## config.mk

```make
export PLATFORM = ihp-sg13g2
export DESIGN_NAME = mod_74x597_serializer_flat
export DESIGN_NICKNAME = d
export VERILOG_FILES = /design/src/rtl/mod_74x597_serializer_if.sv /design/src/rtl/mod_74x597_serializer.sv /design/src/flat_wrapper.sv
export SDC_FILE = /design/constraint.sdc
export NUM_CORES = 1
export LEC_CHECK = 0
export ABC_AREA = 0
export ABC_CLOCK_PERIOD_IN_PS = 1200
export BUFFER_PORTS_ARGS = -buffer_cell sg13g2_buf_2
export CAP_MARGIN = 20
export CORE_ASPECT_RATIO = 0.8
export CORE_MARGIN = 20
export CORE_UTILIZATION = 35
export CTS_CLUSTER_DIAMETER = 40
export CTS_CLUSTER_SIZE = 5
export DETAILED_ROUTE_END_ITERATION = 6
export PLACE_DENSITY = 0.62
export SLEW_MARGIN = 10
export SYNTH_ARGS = -nofsm -noshare
export SYNTH_HDL_FRONTEND = slang
export SYNTH_SLANG_ARGS = --single-unit
```

## constraint.sdc

```tcl
create_clock -name CLK -period 1.2 [get_ports CLK]
set_input_delay 0.24 -clock CLK [delete_from_list [all_inputs] [get_ports CLK]]
set_output_delay 0.24 -clock CLK [all_outputs]
set_load 0.02 [all_outputs]
```

## src/rtl/mod_74x597_serializer_if.sv

```systemverilog
// Bus bundle for the 74x597-style serializer: parallel/serial inputs, manual
// strobes, frame request, and serial/status outputs.
interface mod_74x597_serializer_if #(
    parameter int WIDTH = 8
);
    logic [WIDTH-1:0] D;
    logic             SER;
    logic             LATCH;
    logic             LOAD;
    logic             SHIFT;
    logic             START;
    logic             QH;
    logic [WIDTH-1:0] STORE;
    logic             BUSY;
    logic             DONE;

    modport master (
        output D, SER, LATCH, LOAD, SHIFT, START,
        input  QH, STORE, BUSY, DONE
    );

    modport slave (
        input  D, SER, LATCH, LOAD, SHIFT, START,
        output QH, STORE, BUSY, DONE
    );
endinterface

```

## src/rtl/mod_74x597_serializer.sv

```systemverilog
// Storage register + shift register pair (74x597 style) with an automatic
// START-driven frame controller that streams the storage value MSB-first.
module mod_74x597_serializer #(
    parameter int WIDTH = 8
) (
    input logic                     CLK,
    input logic                     CLR,
    mod_74x597_serializer_if.slave  bus
);
    localparam int CNT_W = (WIDTH > 2) ? $clog2(WIDTH) : 1;
    localparam logic [CNT_W-1:0] LAST = CNT_W'(WIDTH - 1);

    typedef enum logic [1:0] {IDLE, LOAD_S, SHIFT_S, DONE_S} state_t;

    state_t           state_q, state_d;
    logic [WIDTH-1:0] store_q, store_d;
    logic [WIDTH-1:0] shift_q, shift_d;
    logic [CNT_W-1:0] cnt_q, cnt_d;
    logic             busy_q, busy_d;
    logic             done_q, done_d;

    always_ff @(posedge CLK) begin
        if (CLR) begin
            state_q <= IDLE;
            store_q <= '0;
            shift_q <= '0;
            cnt_q   <= '0;
            busy_q  <= 1'b0;
            done_q  <= 1'b0;
        end else begin
            state_q <= state_d;
            store_q <= store_d;
            shift_q <= shift_d;
            cnt_q   <= cnt_d;
            busy_q  <= busy_d;
            done_q  <= done_d;
        end
    end

    always_comb begin
        state_d = state_q;
        unique case (state_q)
            IDLE, DONE_S: state_d = bus.START ? LOAD_S : IDLE;
            LOAD_S:       state_d = SHIFT_S;
            SHIFT_S:      if (cnt_q == LAST) state_d = DONE_S;
            default:      state_d = IDLE;
        endcase
    end

    // Datapath next-state; manual strobes are only honoured outside a frame.
    always_comb begin
        store_d = store_q;
        shift_d = shift_q;
        cnt_d   = cnt_q;
        unique case (state_q)
            IDLE, DONE_S: begin
                if (bus.START) begin
                    store_d = bus.D;
                end else begin
                    if (bus.LATCH) store_d = bus.D;
                    if (bus.LOAD) begin
                        shift_d = store_q;
                    end else if (bus.SHIFT) begin
                        shift_d = {shift_q[WIDTH-2:0], bus.SER};
                    end
                end
            end
            LOAD_S: begin
                shift_d = store_q;
                cnt_d   = '0;
            end
            SHIFT_S: begin
                shift_d = {shift_q[WIDTH-2:0], bus.SER};
                if (cnt_q != LAST) cnt_d = cnt_q + CNT_W'(1);
            end
            default: ;
        endcase
    end

    always_comb begin
        busy_d = (state_d == LOAD_S) || (state_d == SHIFT_S);
        done_d = (state_d == DONE_S);
    end

    assign bus.QH    = shift_q[WIDTH-1];
    assign bus.STORE = store_q;
    assign bus.BUSY  = busy_q;
    assign bus.DONE  = done_q;
endmodule

```

## src/flat_wrapper.sv

```systemverilog
// flat-port wrapper written by rule: the top's interface ports become plain ports
module mod_74x597_serializer_flat 
#(
    parameter int WIDTH = 8
)
  (CLK, CLR, bus_D, bus_SER, bus_LATCH, bus_LOAD, bus_SHIFT, bus_START, bus_QH, bus_STORE, bus_BUSY, bus_DONE);
  mod_74x597_serializer_if #(.WIDTH(WIDTH)) bus_i ();
  input logic CLK;
  input logic CLR;
  input wire logic [$bits(bus_i.D)-1:0] bus_D;
  input wire logic [$bits(bus_i.SER)-1:0] bus_SER;
  input wire logic [$bits(bus_i.LATCH)-1:0] bus_LATCH;
  input wire logic [$bits(bus_i.LOAD)-1:0] bus_LOAD;
  input wire logic [$bits(bus_i.SHIFT)-1:0] bus_SHIFT;
  input wire logic [$bits(bus_i.START)-1:0] bus_START;
  output wire logic [$bits(bus_i.QH)-1:0] bus_QH;
  output wire logic [$bits(bus_i.STORE)-1:0] bus_STORE;
  output wire logic [$bits(bus_i.BUSY)-1:0] bus_BUSY;
  output wire logic [$bits(bus_i.DONE)-1:0] bus_DONE;
  assign bus_i.D = bus_D;
  assign bus_i.SER = bus_SER;
  assign bus_i.LATCH = bus_LATCH;
  assign bus_i.LOAD = bus_LOAD;
  assign bus_i.SHIFT = bus_SHIFT;
  assign bus_i.START = bus_START;
  assign bus_QH = bus_i.QH;
  assign bus_STORE = bus_i.STORE;
  assign bus_BUSY = bus_i.BUSY;
  assign bus_DONE = bus_i.DONE;
  mod_74x597_serializer #(.WIDTH(WIDTH)) u_core (.CLK(CLK), .CLR(CLR), .bus(bus_i));
endmodule
```

## ihp-sg13g2_excerpts/config.mk

```make
# From ihp-sg13g2/config.mk (excerpt)
# A value set with ?= is a default, which the design's own settings replace.
export DONT_USE_CELLS += \
sg13g2_lgcp_1 \
sg13g2_sighold \
sg13g2_slgcp_1 \
sg13g2_dfrbp_2
export IO_PLACER_V ?= Metal2
export IO_PLACER_H ?= Metal3
export MIN_ROUTING_LAYER    ?= Metal2
export MAX_ROUTING_LAYER    ?= Metal5
```

## ihp-sg13g2_excerpts/tech.lef

```lef
# From ihp-sg13g2/lef/sg13g2_tech.lef (excerpt)
LAYER Metal2
  TYPE ROUTING ;
  DIRECTION VERTICAL ;
  PITCH 0.48 ;
  WIDTH 0.20 ;
END Metal2
LAYER Metal3
  TYPE ROUTING ;
  DIRECTION HORIZONTAL ;
  PITCH 0.42 ;
  WIDTH 0.20 ;
END Metal3
LAYER Metal4
  TYPE ROUTING ;
  DIRECTION VERTICAL ;
  PITCH 0.48 ;
  WIDTH 0.20 ;
END Metal4
LAYER Metal5
  TYPE ROUTING ;
  DIRECTION HORIZONTAL ;
  PITCH 0.42 ;
  WIDTH 0.20 ;
END Metal5
# From ihp-sg13g2/lef/sg13g2_stdcell.lef (excerpt)
SITE CoreSite
  CLASS CORE ;
  SIZE 0.48 BY 3.78 ;
END CoreSite
```

## ihp-sg13g2_excerpts/setRC.tcl

```tcl
# From ihp-sg13g2/setRC.tcl (excerpt)
# kohm/um and pF/um, for estimates until the routed wires are extracted.
set_layer_rc -layer Metal2 -resistance 2.53519E-03 -capacitance 1.69121E-04
set_layer_rc -layer Metal3 -resistance 1.54329E-03 -capacitance 1.82832E-04
set_layer_rc -layer Metal4 -resistance 6.31424E-04 -capacitance 1.66454E-04
set_layer_rc -layer Metal5 -resistance 6.84051E-04 -capacitance 8.57431E-05
set_wire_rc -signal -resistance 2.07259E-03 -capacitance 1.73072E-04
set_wire_rc -clock -resistance 2.48603E-03 -capacitance 1.44812E-04
```

## ihp-sg13g2_excerpts/cells.lib

```liberty
/* An excerpt, not the whole library; the values are those that the flow read. Cells: for some kinds
   of gate, the type with the most total area after synthesis. It also covers part of the worst
   setup path after synthesis. Delay tables are given for some arcs of that path, cut to the rows
   and columns near its slews and loads. Where several tables fit an arc's edges, the slowest sets
   its delay; tables that set no delay on this path are left out. Other cells, attributes and tables
   are omitted. */
/* ihp-sg13g2/lib/sg13g2_stdcell_typ_1p20V_25C.lib */
library (sg13g2_stdcell_typ_1p20V_25C) {
  delay_model : table_lookup;
  capacitive_load_unit (1,pf);
  leakage_power_unit : "1pW";
  time_unit : "1ns";
  voltage_unit : "1V";
  input_threshold_pct_fall : 50;
  input_threshold_pct_rise : 50;
  nom_temperature : 25;
  nom_voltage : 1.2;
  output_threshold_pct_fall : 50;
  output_threshold_pct_rise : 50;
  slew_lower_threshold_pct_fall : 20;
  slew_lower_threshold_pct_rise : 20;
  slew_upper_threshold_pct_fall : 80;
  slew_upper_threshold_pct_rise : 80;
  operating_conditions (sg13g2_stdcell_typ_1p20V_25C) {
    process : 1;
    temperature : 25;
    voltage : 1.2;
  }
  lu_table_template (TIMING_DELAY_7x7ds1) {
    variable_1 : input_net_transition;
    variable_2 : total_output_net_capacitance;
  }
  cell (sg13g2_a21oi_2) {
    area : 14.5152;
    pin (Y) {
      direction : "output";
      function : "!((A1*A2)+B1)";
      timing () {
        related_pin : "B1";
        timing_sense : negative_unate;
        timing_type : combinational;
        when : "(A1 * !A2)";
        cell_rise (TIMING_DELAY_7x7ds1) {
          index_1 ("0.0966, 0.174");
          index_2 ("0.001, 0.0468");
          values ( \
            "0.0660543, 0.212434", \
            "0.0811689, 0.246335" \
          );
        }
      }
    }
    pin (A1) {
      direction : "input";
      capacitance : 0.00581304;
      rise_capacitance : 0.00575811;
      fall_capacitance : 0.00586796;
    }
    pin (A2) {
      direction : "input";
      capacitance : 0.00608028;
      rise_capacitance : 0.00617136;
      fall_capacitance : 0.0059892;
    }
    pin (B1) {
      direction : "input";
      capacitance : 0.00564011;
      rise_capacitance : 0.00578165;
      fall_capacitance : 0.00549856;
    }
  }
  cell (sg13g2_a221oi_1) {
    area : 14.5152;
    cell_leakage_power : 157.856;
    pin (Y) {
      direction : "output";
      function : "!((A1*A2)+(B1*B2)+C1)";
    }
    pin (A1) {
      direction : "input";
      capacitance : 0.00296655;
      rise_capacitance : 0.00294125;
      fall_capacitance : 0.00299185;
    }
    pin (A2) {
      direction : "input";
      capacitance : 0.00300247;
      rise_capacitance : 0.00305076;
      fall_capacitance : 0.00295419;
    }
    pin (B1) {
      direction : "input";
      capacitance : 0.00292453;
      rise_capacitance : 0.00291621;
      fall_capacitance : 0.00293285;
    }
    pin (B2) {
      direction : "input";
      capacitance : 0.00302059;
      rise_capacitance : 0.00308525;
      fall_capacitance : 0.00295594;
    }
    pin (C1) {
      direction : "input";
      capacitance : 0.0028559;
      rise_capacitance : 0.00293337;
      fall_capacitance : 0.00277843;
    }
  }
  cell (sg13g2_dfrbpq_1) {
    area : 48.9888;
    cell_leakage_power : 510.516;
    pin (Q) {
      direction : "output";
      function : "IQ";
      timing () {
        related_pin : "CLK";
        timing_sense : non_unate;
        timing_type : rising_edge;
        cell_rise (TIMING_DELAY_7x7ds1) {
          index_1 ("0.0186, 0.0966");
          index_2 ("0.001, 0.0234, 0.039");
          values ( \
            "0.156312, 0.221556, 0.264872", \
            "0.193883, 0.259702, 0.303134" \
          );
        }
      }
    }
    pin (CLK) {
      direction : "input";
      capacitance : 0.00276968;
      rise_capacitance : 0.00296935;
      fall_capacitance : 0.00253673;
    }
    pin (D) {
      direction : "input";
      capacitance : 0.00141962;
      rise_capacitance : 0.00140953;
      fall_capacitance : 0.00142972;
    }
    pin (RESET_B) {
      direction : "input";
      capacitance : 0.00508666;
      rise_capacitance : 0.00509659;
      fall_capacitance : 0.00507838;
    }
    ff (IQ,IQN) {
      clear : "RESET_B'";
      clocked_on : "CLK";
      next_state : "D";
    }
  }
  cell (sg13g2_mux2_1) {
    area : 18.144;
    cell_leakage_power : 246.339;
    pin (X) {
      direction : "output";
      function : "(!S*A0)+(S*A1)";
      timing () {
        related_pin : "S";
        timing_sense : negative_unate;
        timing_type : combinational;
        when : "(A0 * !A1)";
        cell_fall (TIMING_DELAY_7x7ds1) {
          index_1 ("0.174, 0.3294");
          index_2 ("0.001, 0.0234, 0.039");
          values ( \
            "0.193266, 0.259153, 0.295551", \
            "0.223782, 0.289763, 0.326061" \
          );
        }
      }
    }
    pin (A0) {
      direction : "input";
      capacitance : 0.00278055;
      rise_capacitance : 0.00282301;
      fall_capacitance : 0.00273808;
    }
    pin (A1) {
      direction : "input";
      capacitance : 0.00288461;
      rise_capacitance : 0.0029269;
      fall_capacitance : 0.00284232;
    }
    pin (S) {
      direction : "input";
      capacitance : 0.00505031;
      rise_capacitance : 0.00509659;
      fall_capacitance : 0.00500403;
    }
  }
  cell (sg13g2_nor2b_1) {
    area : 9.072;
    cell_leakage_power : 130.258;
    pin (Y) {
      direction : "output";
      function : "!(A+!B_N)";
      timing () {
        related_pin : "B_N";
        timing_sense : positive_unate;
        timing_type : combinational;
        cell_fall (TIMING_DELAY_7x7ds1) {
          index_1 ("0.0186, 0.0966");
          index_2 ("0.001, 0.0234, 0.039");
          values ( \
            "0.0589287, 0.112919, 0.147915", \
            "0.0923238, 0.147495, 0.182569" \
          );
        }
      }
    }
    pin (A) {
      direction : "input";
      capacitance : 0.00292348;
      rise_capacitance : 0.00299738;
      fall_capacitance : 0.00284958;
    }
    pin (B_N) {
      direction : "input";
      capacitance : 0.00226593;
      rise_capacitance : 0.00229613;
      fall_capacitance : 0.00223574;
    }
  }
  cell (sg13g2_xor2_1) {
    area : 14.5152;
    pin (X) {
      direction : "output";
      function : "(A^B)";
      timing () {
        related_pin : "B";
        timing_sense : non_unate;
        timing_type : combinational;
        cell_fall (TIMING_DELAY_7x7ds1) {
          index_1 ("0.0966, 0.174");
          index_2 ("0.001, 0.0234, 0.039");
          values ( \
            "0.0684126, 0.17613, 0.240803", \
            "0.0867431, 0.213214, 0.281447" \
          );
        }
      }
    }
    pin (A) {
      direction : "input";
      capacitance : 0.00574527;
      rise_capacitance : 0.00581365;
      fall_capacitance : 0.00567688;
    }
    pin (B) {
      direction : "input";
      capacitance : 0.00513561;
      rise_capacitance : 0.00521677;
      fall_capacitance : 0.00505445;
    }
  }
}
```

==> Word level (Yosys, flattened, before mapping) <==
Cells that the tools add are included.
{ "word_totals": {"reg_bits": 23, "wordCells": 37} }
{ "classes": {"n_addsub": 1, "mux": 11, "reduce_logical": 8, "eq_ne": 11} }
{ "ops": {"columns": ["operator", "n"], "rows": [
  ["2-to-1 mux 8 bit", 5],
  ["one-hot mux 8 bit (3 select lines)", 1],
  ["== test 2 bit (second input constant)", 4],
  ["inequality test 3 bit (second input constant)", 2],
  ["one-hot mux 2 bit (3 select lines)", 1],
  ["one-hot mux 3 bit (2 select lines)", 1],
  ["AND reduction 2 bit", 3],
  ["== test 2 x 1 -> 1 bit (second input constant)", 2],
  ["nonzero test 2 bit", 2],
  ["adder 3 x 1 -> 3 bit (second input constant)", 1],
  ["== test 3 bit (second input constant)", 1],
  ["2-to-1 mux 3 bit", 1],
  ["logical NOT 2 bit", 1],
  ["2-to-1 mux 2 bit", 1],
  ["inequality test 2 x 1 -> 1 bit (second input constant)", 1],
  ["inequality test 2 bit (second input constant)", 1],
  ["OR reduction 2 bit", 1],
  ["logical OR 1 bit", 1],
  ["2-to-1 mux 1 bit", 1]
]} }

==> Depth between registers and ports, before layout <==
{ "logic_depth": {"word_depth": 5, "depth_mapped": 5, "ltp_nobuf": 4} }

==> Worst setup path before layout <==
Ideal clock, no wire load.
{ "synth_path": {"kind": "reg2reg", "startpoint": "register u_core.state_q[0]", "endpoint": "register u_core.store_q[0], in the netlist u_core.bus.STORE[0]", "arrival_time_ns": 0.842, "synth_period_minus_slack_ns": 0.964, "setup_ns": 0.122, "n_path_buf": 0, "stages_incl_launch_ff": 5, "path_slack_ns": 0.236, "t_required_ns": 1.078, "cell_sequence": "dfrbpq_1 -> xor2_1 -> a21oi_2 -> mux2_1 -> nor2b_1"} }
{ "synth_between": {"elab_chain_cells": 3} }
{ "synth_rtl": {"columns": ["element", "line_no", "text"], "rows": [
  ["start, declared", "mod_74x597_serializer.sv:15", "state_t state_q, state_d;"],
  ["start signal, assigned", "mod_74x597_serializer.sv:31", "state_q <= state_d;"],
  ["== test 2 bit / logical NOT 2 bit (equally long branches)", "mod_74x597_serializer.sv:55", "unique case (state_q)"],
  ["OR reduction 2 bit *", "mod_74x597_serializer.sv:55", null],
  ["AND reduction 2 bit (no source line) *", null, null],
  ["end signal, assigned", "mod_74x597_serializer.sv:32", "store_q <= store_d;"],
  ["end, declared", "mod_74x597_serializer.sv:16", "logic [WIDTH-1:0] store_q, store_d;"]
]} }
Every way passes the cells marked *; elsewhere a longest branch is shown, timed or not.
A chain may end at the register's enable or synchronous reset.

==> Worst setup path in the final report <==
{ "layout_path": {"startpoint": "register u_core.state_q[0]", "endpoint": "register u_core.shift_q[1]"} }
{ "layout_between": {"elab_chain_cells": 4} }
{ "layout_rtl": {"columns": ["element", "line_no", "text"], "rows": [
  ["== test 2 bit / logical NOT 2 bit (equally long branches)", "mod_74x597_serializer.sv:55", null],
  ["OR reduction 2 bit", "mod_74x597_serializer.sv:55", null],
  ["inequality test 3 bit (no source line) / inequality test 2 bit (equally long branches)", null, null],
  ["AND reduction 2 bit (no source line)", null, null],
  ["end signal, assigned", "mod_74x597_serializer.sv:33", "shift_q <= shift_d;"],
  ["end, declared", "mod_74x597_serializer.sv:17", "logic [WIDTH-1:0] shift_q, shift_d;"]
]} }
Several ways; a longest one is shown, not always the timed one.

==> Cells and area after synthesis, for the excerpt's cell types <==
{ "synth_cell_usage": {"columns": ["cell", "n", "area_um2"], "rows": [
  ["dfrbpq_1", 23, 1126.7],
  ["mux2_1", 8, 145.2],
  ["a221oi_1", 8, 116.1],
  ["nor2b_1", 10, 90.7],
  ["a21oi_2", 2, 29.0],
  ["xor2_1", 1, 14.5],
  ["other types (15)", 60, 506.2],
  ["all cells", 112, 2028.5]
]} }

==> Cell delays on the worst setup path before layout <==
Ideal clock, no wire load.
{ "synth_path_start": {"kind": "reg2reg", "launch_clk_at_ns": 0.0000} }
{ "synth_path_arcs": {"columns": ["cell", "arc", "edges", "in_slew_ns", "fanout", "output_load_pF", "arc_delay_ns"], "rows": [
  ["dfrbpq_1", "CLK->Q", "rise->rise", 0.0000, 7, 0.0222, 0.2089],
  ["xor2_1", "B->X", "rise->fall", 0.0984, 6, 0.0190, 0.1557],
  ["a21oi_2", "B1->Y", "fall->rise", 0.1337, 8, 0.0408, 0.2082],
  ["mux2_1", "S->X", "rise->fall", 0.2004, 1, 0.0022, 0.2021],
  ["nor2b_1", "B_N->Y", "fall->fall", 0.0344, 1, 0.0014, 0.0667]
]} }
{ "synth_capture": {"arrival_time_ns": 0.8416, "t_required_ns": 1.0776, "path_slack_ns": 0.2360} }

==> metrics.md <==
| Metric | Value |
|---|---|
| Clk root buf | buf_4 |
| Worst-Skew Late Latency | 0.19 ns |
| CTS tree | built |
| Most common cell after layout, fill and taps aside | buf_2 |
| Fin crit period | 1.064 ns |
| Yosys warning count | 1 |
| Critical path class | reg2reg |
| TritonCTS Buffers | 5 |
| Count of final setup violators | 0 |
| Pleak | 192.2 nW |
| Worst Tran Pin Value | 0.2287 ns |
| First-iteration detailed-routing DRC count | 60 |
| Fmax | 0.9400 GHz |
| Max-fanout violation count | 0 |
| Die width | 125.1 um |
| Min-Delay Path Class | in2reg |
| Flop pwr share | 65.9% |
| All-Layer GR Usage | 3.948% |
| CTS HTree Levels | 2 |
| Hpwl dp | 2.874 mm |
| Vias/cell | 5.389 |
| Hold_buf cts | 0 |
| Pwr per Cell Area | 700.6 mW/mm2 |
| Clock transition at path regs | 0.05 ns |
| Pin count of the biggest net entering global routing | 9 |
| TNS Setup | 0 ns |
| WL/cell | 21.75 um |
| Initial antenna violation count | 0 |
| Core Region | 0.005429 mm2 |
| Pwr Total | 1.768 mW |
| Tap Cells | 0 |
| IO Pins | 26 |
| Critical Path RT | 1.25 ns |
| Startpoint Class | flip-flop |
| Total routed wirelength | 3.632 mm |
| Internal power | 1.425 mW |
| Die area | 0.01352 mm2 |
| FILL cells | 328 |
| Netlist cell types | 21 |
| Total number of vias | 900 |
| Slew margin rel. | 90.88% |
| Nets | 183 |
| Arrival @ worst endpoint | 1.12 ns |
| Mapped Area | 0.002028 mm2 |
| Routed Antenna Nets | 0 |
| Syn-to-layout area delta | 24.42% |
| Initial core utilization | 37.37% |
| Slowest cell on crit path | dfrbpq_1 |
| Clock power share | 18.4% |
| Area occupied by multi-input gates | 838.3 um2 |
| Post-route insts no fill | 167 |
| Final Hold Viols | 0 |
| GR Overflow Total | 0 |
| First-pass GRT wire length | 5.954 mm |
| Sequential element share of the synthesized area | 55.55% |
| Final GP Congestion | 0.5026 |
| Status | completed |
| Reg area | 0.001127 mm2 |
| CP max FO | 8 |
| Number of port buffers | 25 |
| Clock skew | 0.005384 ns |
| Drc violations | 0 |
| Combinational group share of total power | 15.7% |
| Clock sinks | 23 |
| Sw frac | 19.38% |
| Commonest cells after routing, fill and taps aside | buf_2 (25), dfrbpq_1 (23), tiehi (23) |
| Share of layout cells above drive strength 1 | 19.76% |
| Flops & latches, synth | 23 |
| Maximum capacitance violations | 0 |
| Synthesized instance count | 112 |
| Placed Cells | 160 |
| Vias in the first global route | 1016 |
| RSZ-0062 raised after global routing | no |
| Fin crit share | 88.65% |
| Row count | 17 |
| CP peak stage delay | 0.26 ns |
| CP cell instances | xor2_1 -> a21oi_1 -> buf_1 -> a221oi_1 -> nor3_1 |
| Final Slew Violations | 0 |
| Family with the most delay on the worst path | flip-flops |
| Clock Tree Buf Depth | 2 |
| Die height | 108.1 um |
| N_diodes | 0 |
| VDD IR max | 0.002840 V |
| Avg Inst Size Synth | 18.11 um2 |
| CP Buf/Inv Count | 1 |
| Worst Setup End Kind | flip-flop |
| Switching pwr | 342.6 uW |
| Router iterations before antenna repair | 4 |
==> synth_stat cells, drive strengths merged <==
cell type  count  area, um2
o21ai          2      18.14
nor4           1      10.89
a221oi         8      116.1
inv            5      27.22
tiehi          1      7.258
dfrbpq        23       1127
nor2b         10      90.72
and2           9      81.65
nand4          1      10.89
nand3          2      18.14
nor3           9      81.65
or2            2      18.14
xor2           1      14.52
a21oi         11      110.7
nand2b         1      9.072
buf            4      29.03
nand2          1      7.258
mux2           8      145.2
a21o           2      25.40
nor2          11      79.83
==> routing by layer <==
layer | part of all wire, % | vias up | track usage, % | wire length, um
Metal1 | - | 500 | - | -
Metal5 | 0 | - | 0 | 0
Metal2 | 53 | 390 | 9.535 | 1912
Metal3 | 46 | 10 | 6.585 | 1679
Metal4 | 1.1 | 0 | 0 | 39
==> through the flow <==
step	utilization, %	worst slack [ns]	hold WS, ns	instance area [um2]
after floorplan	-	0.2360	0.2855	2188
after global placement	44.62	0.1210	0.2960	2422
after detailed placement	44.62	0.08373	0.2984	2422
after CTS	46.06	0.06159	0.1897	2500
after global routing	46.49	0.01853	0.1962	2524
final	46.49	0.1362	0.1985	2524
==> final cells by class <==
class / instances / share of cell area [%]
Sequential cell: 23 / 44.64
Tie cell: 23 / 6.614
Timing Repair Buffer: 31 / 11.36
Multi-Input combinational cell: 79 / 33.21
Inverter: 5 / 1.078
Clock buffer: 5 / 2.876
Clock inverter: 1 / 0.2157
==> kinds of logic after synthesis <==
group / after synthesis / synth area share, %
other: 1 / 0.3578
multiplexers: 8 / 7.156
AO/OA/AOI/OAI: 23 / 13.33
XOR/XNOR: 1 / 0.7156
flip-flops: 23 / 55.55
AND/OR/NAND/NOR: 47 / 20.13
buffers and inverters: 9 / 2.773
==> sequential cells by signal, indices dropped and copies added, names as in the netlist <==
name	flops
u_core.shift_q	8
u_core.bus.BUSY	1
u_core.cnt_q	3
u_core.bus.DONE	1
u_core.bus.STORE	8
u_core.state_q	2
==> power groups by stage <==
stage	sequential [mW]	clock (mW)	combinational [mW]
floorplan	1.19	0	0.172
global placement	1.18	0	0.262
detailed placement	1.18	0	0.266
CTS	1.17	0.337	0.266
global route	1.17	0.359	0.314
finish	1.16	0.325	0.278
==> repair_timing <==
action | CTS | global route
gates resized for setup | 0 | 0
setup buffers | 0 | 1
endpoints found under the setup margin | 0 | 8
==> final timing paths <==
path                      from           endpoint  slack [ns]  depth (start not counted)
max          u_core.state_q[0]  u_core.shift_q[1]        0.14                          5
min                        CLR    u_core.cnt_q[2]        0.20                          2
max reg2reg  u_core.state_q[0]  u_core.shift_q[1]        0.14                          5
min reg2reg  u_core.shift_q[7]  u_core.shift_q[7]        0.31                          2
No activity file was read; power rests on OpenSTA's default activity.
